## config.mk

```make
export PLATFORM = ihp-sg13g2
export DESIGN_NAME = pwm_fader
export DESIGN_NICKNAME = d
export VERILOG_FILES = /design/src/rtl/pwm_pkg.sv /design/src/rtl/pwm_step_timer.sv /design/src/rtl/pwm_fader.sv
export SDC_FILE = /design/constraint.sdc
export NUM_CORES = 1
export LEC_CHECK = 0
export CORE_UTILIZATION = 63
export DETAILED_ROUTE_END_ITERATION = 7
export DONT_BUFFER_PORTS = 1
export MAX_ROUTING_LAYER = Metal4
export PLACE_DENSITY = 0.87
export SYNTH_ARGS = -nofsm -noshare
export SYNTH_HDL_FRONTEND = slang
export SYNTH_SLANG_ARGS = --single-unit
```

## constraint.sdc

```tcl
create_clock -name clk -period 2.1 [get_ports clk]
set_clock_uncertainty 0.2 [all_clocks]
set_input_delay 0.21 -clock clk [delete_from_list [all_inputs] [get_ports clk]]
set_output_delay 0.21 -clock clk [all_outputs]
set_load 0.005 [all_outputs]
```

## src/rtl/pwm_pkg.sv

```systemverilog
// Shared constants, register map, CTRL bit positions and FSM encoding for the PWM fader.
package pwm_pkg;

    localparam int unsigned MAX_DUTY = 100;
    localparam int unsigned DUTY_W   = 7;
    localparam int unsigned STEP_W   = 16;
    localparam int unsigned ADDR_W   = 2;
    localparam int unsigned DATA_W   = 32;

    localparam logic [ADDR_W-1:0] ADDR_TARGET = ADDR_W'(0);
    localparam logic [ADDR_W-1:0] ADDR_STEP   = ADDR_W'(1);
    localparam logic [ADDR_W-1:0] ADDR_CTRL   = ADDR_W'(2);

    localparam int unsigned CTRL_START = 0;
    localparam int unsigned CTRL_ABORT = 1;
    localparam int unsigned CTRL_JUMP  = 2;

    typedef enum logic [1:0] {
        ST_IDLE = 2'd0,
        ST_RAMP = 2'd1,
        ST_JUMP = 2'd2
    } state_e;

    // Read-back word for the CTRL/STATUS address.
    typedef struct packed {
        logic [22:0]       rsvd_hi;
        logic              busy;
        logic              rsvd_lo;
        logic [DUTY_W-1:0] cur;
    } status_t;

    function automatic logic [DUTY_W-1:0] clamp_duty(input logic [DUTY_W-1:0] v,
                                                     input logic [DUTY_W-1:0] max_v);
        return (v > max_v) ? max_v : v;
    endfunction

endpackage

```

## src/rtl/pwm_step_timer.sv

```systemverilog
// Reloadable down-counter; expire marks the last cycle of a step period.
module pwm_step_timer
    import pwm_pkg::*;
(
    input  logic              clk,
    input  logic              rst_n,
    input  logic              load,
    input  logic [STEP_W-1:0] value,
    output logic              expire
);

    logic [STEP_W-1:0] count;

    always_ff @(posedge clk or negedge rst_n) begin
        if (!rst_n) begin
            count <= '0;
        end else if (load) begin
            count <= value;
        end else if (count != '0) begin
            count <= count - STEP_W'(1);
        end
    end

    // A load of N lands the owner's action exactly N edges after the load edge.
    assign expire = (count == STEP_W'(1));

endmodule

```

## src/rtl/pwm_fader.sv

```systemverilog
// Register-programmed duty-cycle fader: ramps or jumps the PWM duty toward a target.
module pwm_fader #(
    parameter int unsigned DEFAULT_STEP = 500,
    parameter int unsigned MAX_DUTY     = pwm_pkg::MAX_DUTY
) (
    input  logic                         clk,
    input  logic                         rst_n,
    input  logic [pwm_pkg::ADDR_W-1:0]   A,
    input  logic [pwm_pkg::DATA_W-1:0]   WD,
    input  logic                         WE,
    output logic [pwm_pkg::DATA_W-1:0]   RD,
    output logic [pwm_pkg::DUTY_W-1:0]   PWM_WD,
    output logic                         PWM_WE,
    output logic                         busy,
    output logic                         done
);

    localparam int unsigned DUTY_W = pwm_pkg::DUTY_W;
    localparam int unsigned STEP_W = pwm_pkg::STEP_W;
    localparam int unsigned DATA_W = pwm_pkg::DATA_W;
    localparam logic [DUTY_W-1:0] DUTY_LIMIT = DUTY_W'(MAX_DUTY);
    localparam logic [STEP_W-1:0] STEP_RESET = STEP_W'(DEFAULT_STEP);

    pwm_pkg::state_e  state_q, state_nxt;
    pwm_pkg::status_t status;

    logic [DUTY_W-1:0] cur_q, cur_nxt, target_q;
    logic [STEP_W-1:0] step_q, step_eff;
    logic              pwm_we_nxt, done_nxt, timer_load, expire;
    logic              ctrl_wr, start_req, abort_req, jump_req;
    logic              unused_wd;

    assign unused_wd = ^WD[DATA_W-1:STEP_W];

    assign ctrl_wr   = WE && (A == pwm_pkg::ADDR_CTRL);
    assign start_req = ctrl_wr && WD[pwm_pkg::CTRL_START];
    assign abort_req = ctrl_wr && WD[pwm_pkg::CTRL_ABORT];
    assign jump_req  = ctrl_wr && WD[pwm_pkg::CTRL_JUMP];

    // A programmed step of zero still advances one duty unit per cycle.
    assign step_eff = (step_q == '0) ? STEP_W'(1) : step_q;

    // Software-visible configuration registers.
    always_ff @(posedge clk or negedge rst_n) begin
        if (!rst_n) begin
            target_q <= '0;
            step_q   <= STEP_RESET;
        end else if (WE) begin
            if (A == pwm_pkg::ADDR_TARGET) begin
                target_q <= pwm_pkg::clamp_duty(WD[DUTY_W-1:0], DUTY_LIMIT);
            end
            if (A == pwm_pkg::ADDR_STEP) begin
                step_q <= WD[STEP_W-1:0];
            end
        end
    end

    pwm_step_timer u_step_timer (
        .clk    (clk),
        .rst_n  (rst_n),
        .load   (timer_load),
        .value  (step_eff),
        .expire (expire)
    );

    // Next-state and output decode.
    always_comb begin
        state_nxt  = state_q;
        cur_nxt    = cur_q;
        pwm_we_nxt = 1'b0;
        done_nxt   = 1'b0;
        timer_load = 1'b0;
        case (state_q)
            pwm_pkg::ST_IDLE: begin
                if (!abort_req) begin
                    if (jump_req) begin
                        state_nxt = pwm_pkg::ST_JUMP;
                    end else if (start_req) begin
                        if (cur_q == target_q) begin
                            done_nxt = 1'b1;
                        end else begin
                            timer_load = 1'b1;
                            state_nxt  = pwm_pkg::ST_RAMP;
                        end
                    end
                end
            end
            pwm_pkg::ST_RAMP: begin
                if (abort_req) begin
                    state_nxt = pwm_pkg::ST_IDLE;
                end else if (expire) begin
                    timer_load = 1'b1;
                    // Direction is taken from the live target at every step.
                    if (cur_q == target_q) begin
                        done_nxt  = 1'b1;
                        state_nxt = pwm_pkg::ST_IDLE;
                    end else begin
                        cur_nxt    = (cur_q < target_q) ? cur_q + DUTY_W'(1) : cur_q - DUTY_W'(1);
                        pwm_we_nxt = 1'b1;
                        if (cur_nxt == target_q) begin
                            done_nxt  = 1'b1;
                            state_nxt = pwm_pkg::ST_IDLE;
                        end
                    end
                end
            end
            pwm_pkg::ST_JUMP: begin
                state_nxt = pwm_pkg::ST_IDLE;
                if (!abort_req) begin
                    cur_nxt    = target_q;
                    pwm_we_nxt = 1'b1;
                    done_nxt   = 1'b1;
                end
            end
            default: begin
                state_nxt = pwm_pkg::ST_IDLE;
            end
        endcase
    end

    always_ff @(posedge clk or negedge rst_n) begin
        if (!rst_n) begin
            state_q <= pwm_pkg::ST_IDLE;
            cur_q   <= '0;
            PWM_WE  <= 1'b0;
            done    <= 1'b0;
            busy    <= 1'b0;
        end else begin
            state_q <= state_nxt;
            cur_q   <= cur_nxt;
            PWM_WE  <= pwm_we_nxt;
            done    <= done_nxt;
            busy    <= (state_nxt != pwm_pkg::ST_IDLE);
        end
    end

    assign PWM_WD = cur_q;

    // Bus read mux.
    always_comb begin
        status      = '0;
        status.busy = busy;
        status.cur  = cur_q;
        RD          = '0;
        case (A)
            pwm_pkg::ADDR_TARGET: RD = DATA_W'(target_q);
            pwm_pkg::ADDR_STEP:   RD = DATA_W'(step_q);
            pwm_pkg::ADDR_CTRL:   RD = status;
            default:              RD = '0;
        endcase
    end

endmodule

```

==> results.toml, run 1 <==
[run_status]
status = "finished, final reports clean"

[timing]
drv_fanout = 0
hold_viol = 0
fin_ws_ps = 126
tightest_slew_ps = 275
clock.fmax_mhz = 507
period_share_pct = 94.0
rsz0062_at_grt = "no"
setup_viol = 0
period_needed_ps = 1970
relSlewSlack_pct = 89.0
worst_hold_slack_ps = 5.56
tns_ps = 0
report.final.slew_viol_count = 0

[worst_setup_path]
crit_type = "reg -> reg"
slowest_delay_ps = 250
critPathSlowestCell = "a221oi_1"
crit_fanout = 6
end_kind = "flop"
critPathLaunchType = "flop"
cp_num_buf_inv = 0
path_cells = "nand2b_2 > a221oi_1 > or3_1 > a21o_1 > a21oi_1 > nor4_2 > a21o_2 > nand3b_1"
critPathTopFamily = "simple AND/OR/NAND/NOR gates"
arrival_ps = 1880
worstPathRequired_ps = 2010

[die]
start_util_pct = 65.6
io_pins = 79
tapCellCount = 0
row_count = 25
fp.dieH_um = 133
die_w_um = 133
dieArea_um2 = 17600
coreArea_um2 = 9160

[global_routing]
grt_max_degree = 52
grt_pass1_vias = 3051
track_usage_pct = 14.4
grt_overflow_total = 0
grt_pass1_wl_um = 20600
antenna_found_initial = 0

[yosys]
syn-mean-instance-area_um2 = 14.5
yosysSeqAreaShare_pct = 41.6
ys_warn_count = 1
muxShareOfSynthArea_pct = 5.74
yosys.area_share.simple_pct = 27.4
ys_seq_elements = 51
synth_ff_type = "dfrbpq_1"
synth.distinct_cells = 33
syn_area_um2 = 6010
synth_compound_area_share_pct = 14.9
syn_inst = 414
synth_xor_area_share_pct = 2.42
synth_comb_area_leader = "simple AND/OR/NAND/NOR gates"

[placed_design]
place.port_buffers = 0
hpwl_um = 9120
gp_congestion = 0.690
dpl_worst_slack_ps = 199

[cts]
numCtsBuffers = 9
cts_buffer_depth = 2
insertion_delay_ps = 240
path_clk_slew_ps = 60
cts_root_buf = "buf_4"
htree_levels = 3
cts_tree = "done"
clock_sinks = 51

[route]
drc = 0
antenna_left = 0
wl_um = 13500
drtPass1Iterations = 5
viasPerCell = 6.99
dr_total_vias = 3201
drt-initial-drc-count = 296
wire_per_inst_um = 29.4

[hold_path]
min_path_type = "in -> reg"

[layout]
seqCellArea_um2 = 2500
n_antenna_cell = 0
drive_gt1_share_pct = 3.71
area_growth_pct = 7.94
multi_input_area_um2 = 3040
nFillCells = 418
final_nets = 492

[power_and_ir_drop]
peakVddDrop_mv = 3.86
power_mw = 2.47
p_per_area_nw_per_um2 = 381
p_leak_nw = 206

[job]
cap_violations = 0
[tightest hold or removal path, stage by stage]
cell     delay, ps
nand3_1         60
nand2_1         60
nand3_1         40
[registers in the layout, indices dropped and copies added, names as in the netlist]
| signal | cells |
|---|---|
| PWM_WD | 7 |
| step_q | 16 |
| target_q | 7 |
| PWM_WE | 1 |
| state_q | 2 |
| busy | 1 |
| u_step_timer.count | 16 |
| done | 1 |
[final timing paths]
kind / slack (ps) / depth (start not counted) / from / endpoint
setup / recovery: 130 / 8 / PWM_WD[4] / busy
setup reg to reg: 130 / 8 / PWM_WD[4] / busy
max in group asynchronous: 660 / 4 / rst_n / step_q[11]
hold / removal: 6 / 3 / WE / done
hold reg to reg: 130 / 2 / step_q[8] / step_q[8]
min in group asynchronous: 460 / 2 / rst_n / u_step_timer.count[13]
[layer usage]
layer	wire (um)	GRT usage, %	vias to the layer above
Metal5	0	-	-
Metal4	1200	1.15	0
Metal3	5660	14.9	185
Metal2	6590	26.9	1483
Metal1	-	-	1533
[synthesized netlist by cell type, types with 6 or more instances]
cell	count	area, um2
a22oi_1	9	97.6
buf_1	22	160
nand3b_1	7	88.9
nand2_1	43	312
inv_1	23	125
nand2b_1	12	109
nor2_1	22	160
a21oi_1	28	254
xnor2_1	7	102
nor2b_1	17	154
dfrbpq_1	51	2500
and2_1	16	145
nor4_1	6	65.3
nand3_1	24	218
o21ai_1	48	435
mux2_1	19	345
nor3_1	16	145
buf_2	6	54.4
[layout by cell type (no fill, tap or decap), types with 6 or more instances in the layout]
master	instances
buf_1	28
nor2b_1	17
a22oi_1	9
o21ai_1	48
tielo	16
nand2b_1	12
nor2_1	22
nand3_1	24
nor4_1	6
a21oi_1	27
nand3b_1	7
xnor2_1	7
dlygate4sd3_1	20
inv_1	28
and2_1	16
nand2_1	43
buf_4	9
dfrbpq_1	51
nor3_1	16
mux2_1	19
[power by group]
part | switching [mW] | internal (mW)
sequential | 0.109 | 1.49
clock | 0.228 | 0.166
combinational | 0.252 | 0.226
total | 0.589 | 1.88
[cells by family (layout without fill, tap and decap cells)]
kind of cell	count (synthesis)	after routing
and+or+nand+nor	182	182
AOI/OAI and AO/OA	93	93
buffers and inverters	58	87
DFF	51	51
muxes	19	19
xor gates and xnor gates	10	10
other	1	16
[layout make-up]
cell class	count	share of cell area [%]
repair buffers	50	8.45
inverters	23	1.93
flip-flops and latches	51	38.5
tie cells	16	1.79
clock buffers	9	2.01
multi-input cells	304	46.9
clock inverters	5	0.420
[metrics by stage]
step	utilization, %	cell area, um2	cells
final	70.8	6480	458
after detailed placement	64.8	5940	416
after global routing	70.8	6480	458
after global placement	64.8	5940	416
after CTS	70.1	6420	450
after floorplan	-	6120	429
[what timing repair did]
action	CTS	global route
hold buffers	20	0
endpoints found under the hold margin	76	0
setup buffers	0	0
endpoints found under the setup margin	0	2
gates resized for setup	0	1
No activity file was read; power rests on OpenSTA's default activity.
==> run 2, diff against run 1 <==
--- a/config.mk
+++ b/config.mk
@@ -5,6 +5,7 @@
 export SDC_FILE = /design/constraint.sdc
 export NUM_CORES = 1
 export LEC_CHECK = 0
+export CORE_MARGIN = 20
 export CORE_UTILIZATION = 63
 export DETAILED_ROUTE_END_ITERATION = 7
 export DONT_BUFFER_PORTS = 1
==> results.toml, run 2 (synthesized netlist as in run 1, its figures left out) <==
[layout]
final_util_pct = 70.2
area_growth_pct = 7.61
final_common_cell = "dfrbpq_1"
drive_gt1_share_pct = 3.72
most-common-layout-cells = "51 x dfrbpq_1, 48 x o21ai_1, 43 x nand2_1"
n_antenna_cell = 0
final_nets = 491
top_regs = "step_q x16, u_step_timer.count x16"

[timing]
relSlewSlack_pct = 86.2
rsz0062_at_grt = "no"
setup_viol = 0
period_share_pct = 94.3
clock.fmax_mhz = 505
report.final.slew_viol_count = 0
worst_hold_slack_ps = 21.3
tns_ps = 0
tightest_slew_ps = 346
period_needed_ps = 1980
hold_viol = 0
drv_fanout = 0

[placed_design]
place.port_buffers = 0
hpwl_um = 9130
gp_congestion = 0.707

[global_routing]
track_usage_pct = 12.6
grt.busiest_layer = "Metal2"
antenna_found_initial = 0
grt_util_metal4_pct = 0.392
grt_max_degree = 52
grt_pass1_vias = 2924
grt.metal3_usage_pct = 13.1
grt_overflow_total = 0
grt_pass1_wl_um = 19400
grt.metal2_usage_pct = 24.0

[die]
io_pins = 79
dieArea_um2 = 18900
die_w_um = 138
start_util_pct = 65.2
tapCellCount = 0
row_count = 25
coreArea_um2 = 9210
fp.dieH_um = 138

[route]
drt-initial-drc-count = 389
antenna_left = 0
wl_um = 13000
drc = 0
drtPass1Iterations = 5
wire_per_inst_um = 28.4
dr_total_vias = 3166
viasPerCell = 6.93

[worst_setup_path]
cp_num_buf_inv = 0
critPathLaunchType = "flop"
slowest_delay_ps = 320
worstPathRequired_ps = 2010
end_kind = "flop"
crit_top_cell = "a21oi_1"
crit_type = "reg -> reg"
critPathTopFamily = "compound AO/OA/AOI/OAI gates"
critPathSlowestCell = "a21oi_1"
crit_fanout = 6
arrival_ps = 1890
path_cells = "nand2b_2 > a221oi_1 > or3_1 > a21oi_1 > a21oi_1 > a22oi_1 > a21o_2 > nand3b_1"

[power_and_ir_drop]
peakVddDrop_mv = 5.73
power_mw = 2.46
p_leak_nw = 212
p_per_area_nw_per_um2 = 381

[cts]
cts_resized = 0
cts_buffer_depth = 2
clock_sinks = 51
cts_tree = "done"
htree_levels = 3
hold_buffers = 19
cts_setup_buffers = 0
cts_root_buf = "buf_4"
insertion_delay_ps = 240
numCtsBuffers = 9
path_clk_slew_ps = 60

[job]
cap_violations = 0

[hold_path]
min_path_type = "in -> reg"

[run_status]
status = "finished, final reports clean"
run 2: changes by cell type in the layout (fill, tap and decap cells not counted), sizes merged:
cell / previous run / this run
dlygate4sd3: 20 / 19
run 2: worst paths after layout:
check	from	to	slack (ps)	cells after the start
hold reg to reg	step_q[8]	step_q[8]	120	2
hold / removal	A[0]	target_q[2]	20	3
max in group asynchronous	rst_n	step_q[3]	860	3
min in group asynchronous	rst_n	u_step_timer.count[2]	520	2
setup reg to reg	PWM_WD[4]	busy	120	8
setup / recovery	PWM_WD[4]	busy	120	8
run 2: worst register-to-register path, stage delays in order, from the launching register on:
cell      delay (ps)
dfrbpq_1         260
nand2b_2         140
a221oi_1         130
or3_1            270
a21oi_1          320
a21oi_1          140
a22oi_1          170
a21o_2           150
nand3b_1          70
run 2: layout make-up:
type                            count  area, um2
Sequential cell                    51       2500
Clock buffer                        9        131
Tie cell                           16        116
Clock inverter                      5       27.2
Timing Repair Buffer               49        533
Multi-Input combinational cell    304       3030
Inverter                           23        125
Fill cell                         424       2740
run 2: per-layer routing:
metal,vias up,wire length (um)
Metal5,-,0
Metal1,1521,-
Metal3,181,5630
Metal4,0,975
Metal2,1464,6390
run 2: power breakdown:
group | internal [mW] | switching, mW
Sequential | 1.49 | 0.107
Combinational | 0.227 | 0.246
Clock | 0.165 | 0.221
Total | 1.89 | 0.574
run 2: metrics by stage:
step	std cells	worst slack (ps)	cell area (um2)
2_1_floorplan	429	429	6120
3_3_place_gp	416	251	5940
3_5_place_dp	416	223	5940
4_1_cts	449	127	6410
5_1_grt	457	17.6	6460
6_report	457	119	6460
==> run 3, diff against run 2 <==
--- a/config.mk
+++ b/config.mk
@@ -6,11 +6,11 @@
 export NUM_CORES = 1
 export LEC_CHECK = 0
 export CORE_MARGIN = 20
-export CORE_UTILIZATION = 63
+export CORE_UTILIZATION = 40
 export DETAILED_ROUTE_END_ITERATION = 7
 export DONT_BUFFER_PORTS = 1
 export MAX_ROUTING_LAYER = Metal4
-export PLACE_DENSITY = 0.87
+export PLACE_DENSITY = 0.6
 export SYNTH_ARGS = -nofsm -noshare
 export SYNTH_HDL_FRONTEND = slang
 export SYNTH_SLANG_ARGS = --single-unit
==> results.toml, run 3 (synthesized netlist as in run 1, its figures left out) <==
[placed_design]
gp_congestion = 0.676
hpwl_um = 9560
place.port_buffers = 0
place_area_um2 = 5960
dpl_worst_slack_ps = 182

[layout]
n_antenna_cell = 0
top_regs = "step_q x16, u_step_timer.count x16"
final_nets = 494
final_common_cell = "dfrbpq_1"
final_util_pct = 45.7
area_growth_pct = 8.67
final_area_um2 = 6530
drive_gt1_share_pct = 4.13
most-common-layout-cells = "51 x dfrbpq_1, 48 x o21ai_1, 43 x nand2_1"

[timing]
clock.fmax_mhz = 513
period_share_pct = 92.8
rsz0062_at_grt = "no"
relSlewSlack_pct = 85.4
tightest_slew_ps = 365
report.final.slew_viol_count = 0
setup_viol = 0
worst_hold_slack_ps = 10.3
tns_ps = 0
drv_fanout = 0
fin_ws_ps = 151
hold_viol = 0
period_needed_ps = 1950

[global_routing]
track_usage_pct = 9.21
grt_pass1_wl_um = 19700
grt_overflow_total = 0
grt_max_degree = 52
antenna_found_initial = 0
grt_pass1_vias = 3006

[die]
fp.dieH_um = 163
dieArea_um2 = 26400
tapCellCount = 0
start_util_pct = 42.0
coreArea_um2 = 14300
die_w_um = 163
row_count = 31
io_pins = 79

[route]
antenna_left = 0
wire_per_inst_um = 28.0
drc = 0
viasPerCell = 6.44
drt-metal2-wl_um = 6090
wl_metal4_um = 268
drt-initial-drc-count = 112
wl_um = 12900
metal3_length_um = 6520
dr_total_vias = 2961
drtPass1Iterations = 4

[worst_setup_path]
critPathCapture = "busy"
worstReg2RegStart = "PWM_WD[3]"
end_kind = "flop"
critPathLaunchType = "flop"
critPathSlowestCell = "dfrbpq_1"
crit_type = "reg -> reg"
cp_num_cells = 8
worstPathRequired_ps = 2010
path_cells = "xnor2_1 > nand3_1 > or3_1 > a21o_1 > a221oi_1 > a22oi_1 > o21ai_1 > nand3b_1"
worstRegToRegCells = 8
arrival_ps = 1860
cp_num_buf_inv = 0
crit_fanout = 6
r2r_slack_ps = 150
critPathTopFamily = "compound AO/OA/AOI/OAI gates"
r2r_end = "busy"
crit_start = "PWM_WD[3]"
slowest_delay_ps = 280

[cts]
cts_root_buf = "buf_4"
cts_setup_buffers = 0
htree_levels = 3
cts_buffer_depth = 2
clock_sinks = 51
numCtsBuffers = 9
cts_tree = "done"
path_clk_slew_ps = 60
insertion_delay_ps = 240

[power_and_ir_drop]
power.switching_uw = 555
p_leak_nw = 507
combPwrFrac_pct = 18.9
pwr-share-seq_pct = 65.3
peakVddDrop_mv = 5.17
power.share.clock_pct = 15.8
p_per_area_nw_per_um2 = 374
p_int_mw = 1.89
swShare_pct = 22.7

[job]
cap_violations = 0

[run_status]
status = "finished, final reports clean"

[hold_path]
min_path_type = "in -> reg"
run 3: cell count changes in the layout (fill, tap and decap cells not counted), sizes merged:
cell         delta
dlygate4sd3     +2
buf             +1
run 3: routing by layer:
layer,vias to the layer above,part of all wire (%),GRT usage [%]
Metal2,1378,47,15.2
Metal1,1535,-,-
Metal3,48,51,11.5
Metal4,0,2.1,0.156
Metal5,-,0,-
run 3: timing repair:
item | in CTS | in global routing
endpoints found under the hold margin | 76 | 0
resized for setup | 0 | 2
hold buffers | 21 | 0
setup endpoints to repair | 0 | 4
run 3: layout make-up:
cell class,instances,area [um2]
sequential,51,2500
multi-input combinational,304,3040
inverter,23,125
clock buffer,9,131
tie,16,116
clock inverter,5,27.2
timing repair buffer,52,588
fill,908,7760
run 3: worst register-to-register path: stages, from the launching register on:
cell      delay, ps
dfrbpq_1        280
xnor2_1         210
nand3_1         140
or3_1           200
a21o_1          200
a221oi_1        190
a22oi_1         140
o21ai_1         140
nand3b_1        120
run 3: metrics by stage:
stage | total power, mW | cells
after floorplan | 1.94 | 429
after global placement | 2.01 | 417
after global routing | 2.55 | 460
after CTS | 2.45 | 452
final | 2.44 | 460
after detailed placement | 2.02 | 417
run 3: how the worst min path moves through the flow:
stage / from / endpoint / slack (ps) / depth (start not counted)
2_1_floorplan: step_q[8] / step_q[8] / 70 / 2
6_report: WD[5] / target_q[3] / 10 / 3
4_1_cts: WD[5] / target_q[3] / 20 / 3
3_3_place_gp: step_q[8] / step_q[8] / 90 / 2
3_5_place_dp: WD[7] / step_q[7] / 100 / 1
5_1_grt: WD[3] / target_q[2] / 30 / 4
run 3: power groups by stage:
stage	combinational [mW]	sequential [mW]	clock (mW)
after floorplan	0.367	1.58	0
after global placement	0.406	1.61	0
after detailed placement	0.410	1.61	0
after CTS	0.451	1.60	0.399
after global routing	0.511	1.61	0.431
final	0.460	1.59	0.386
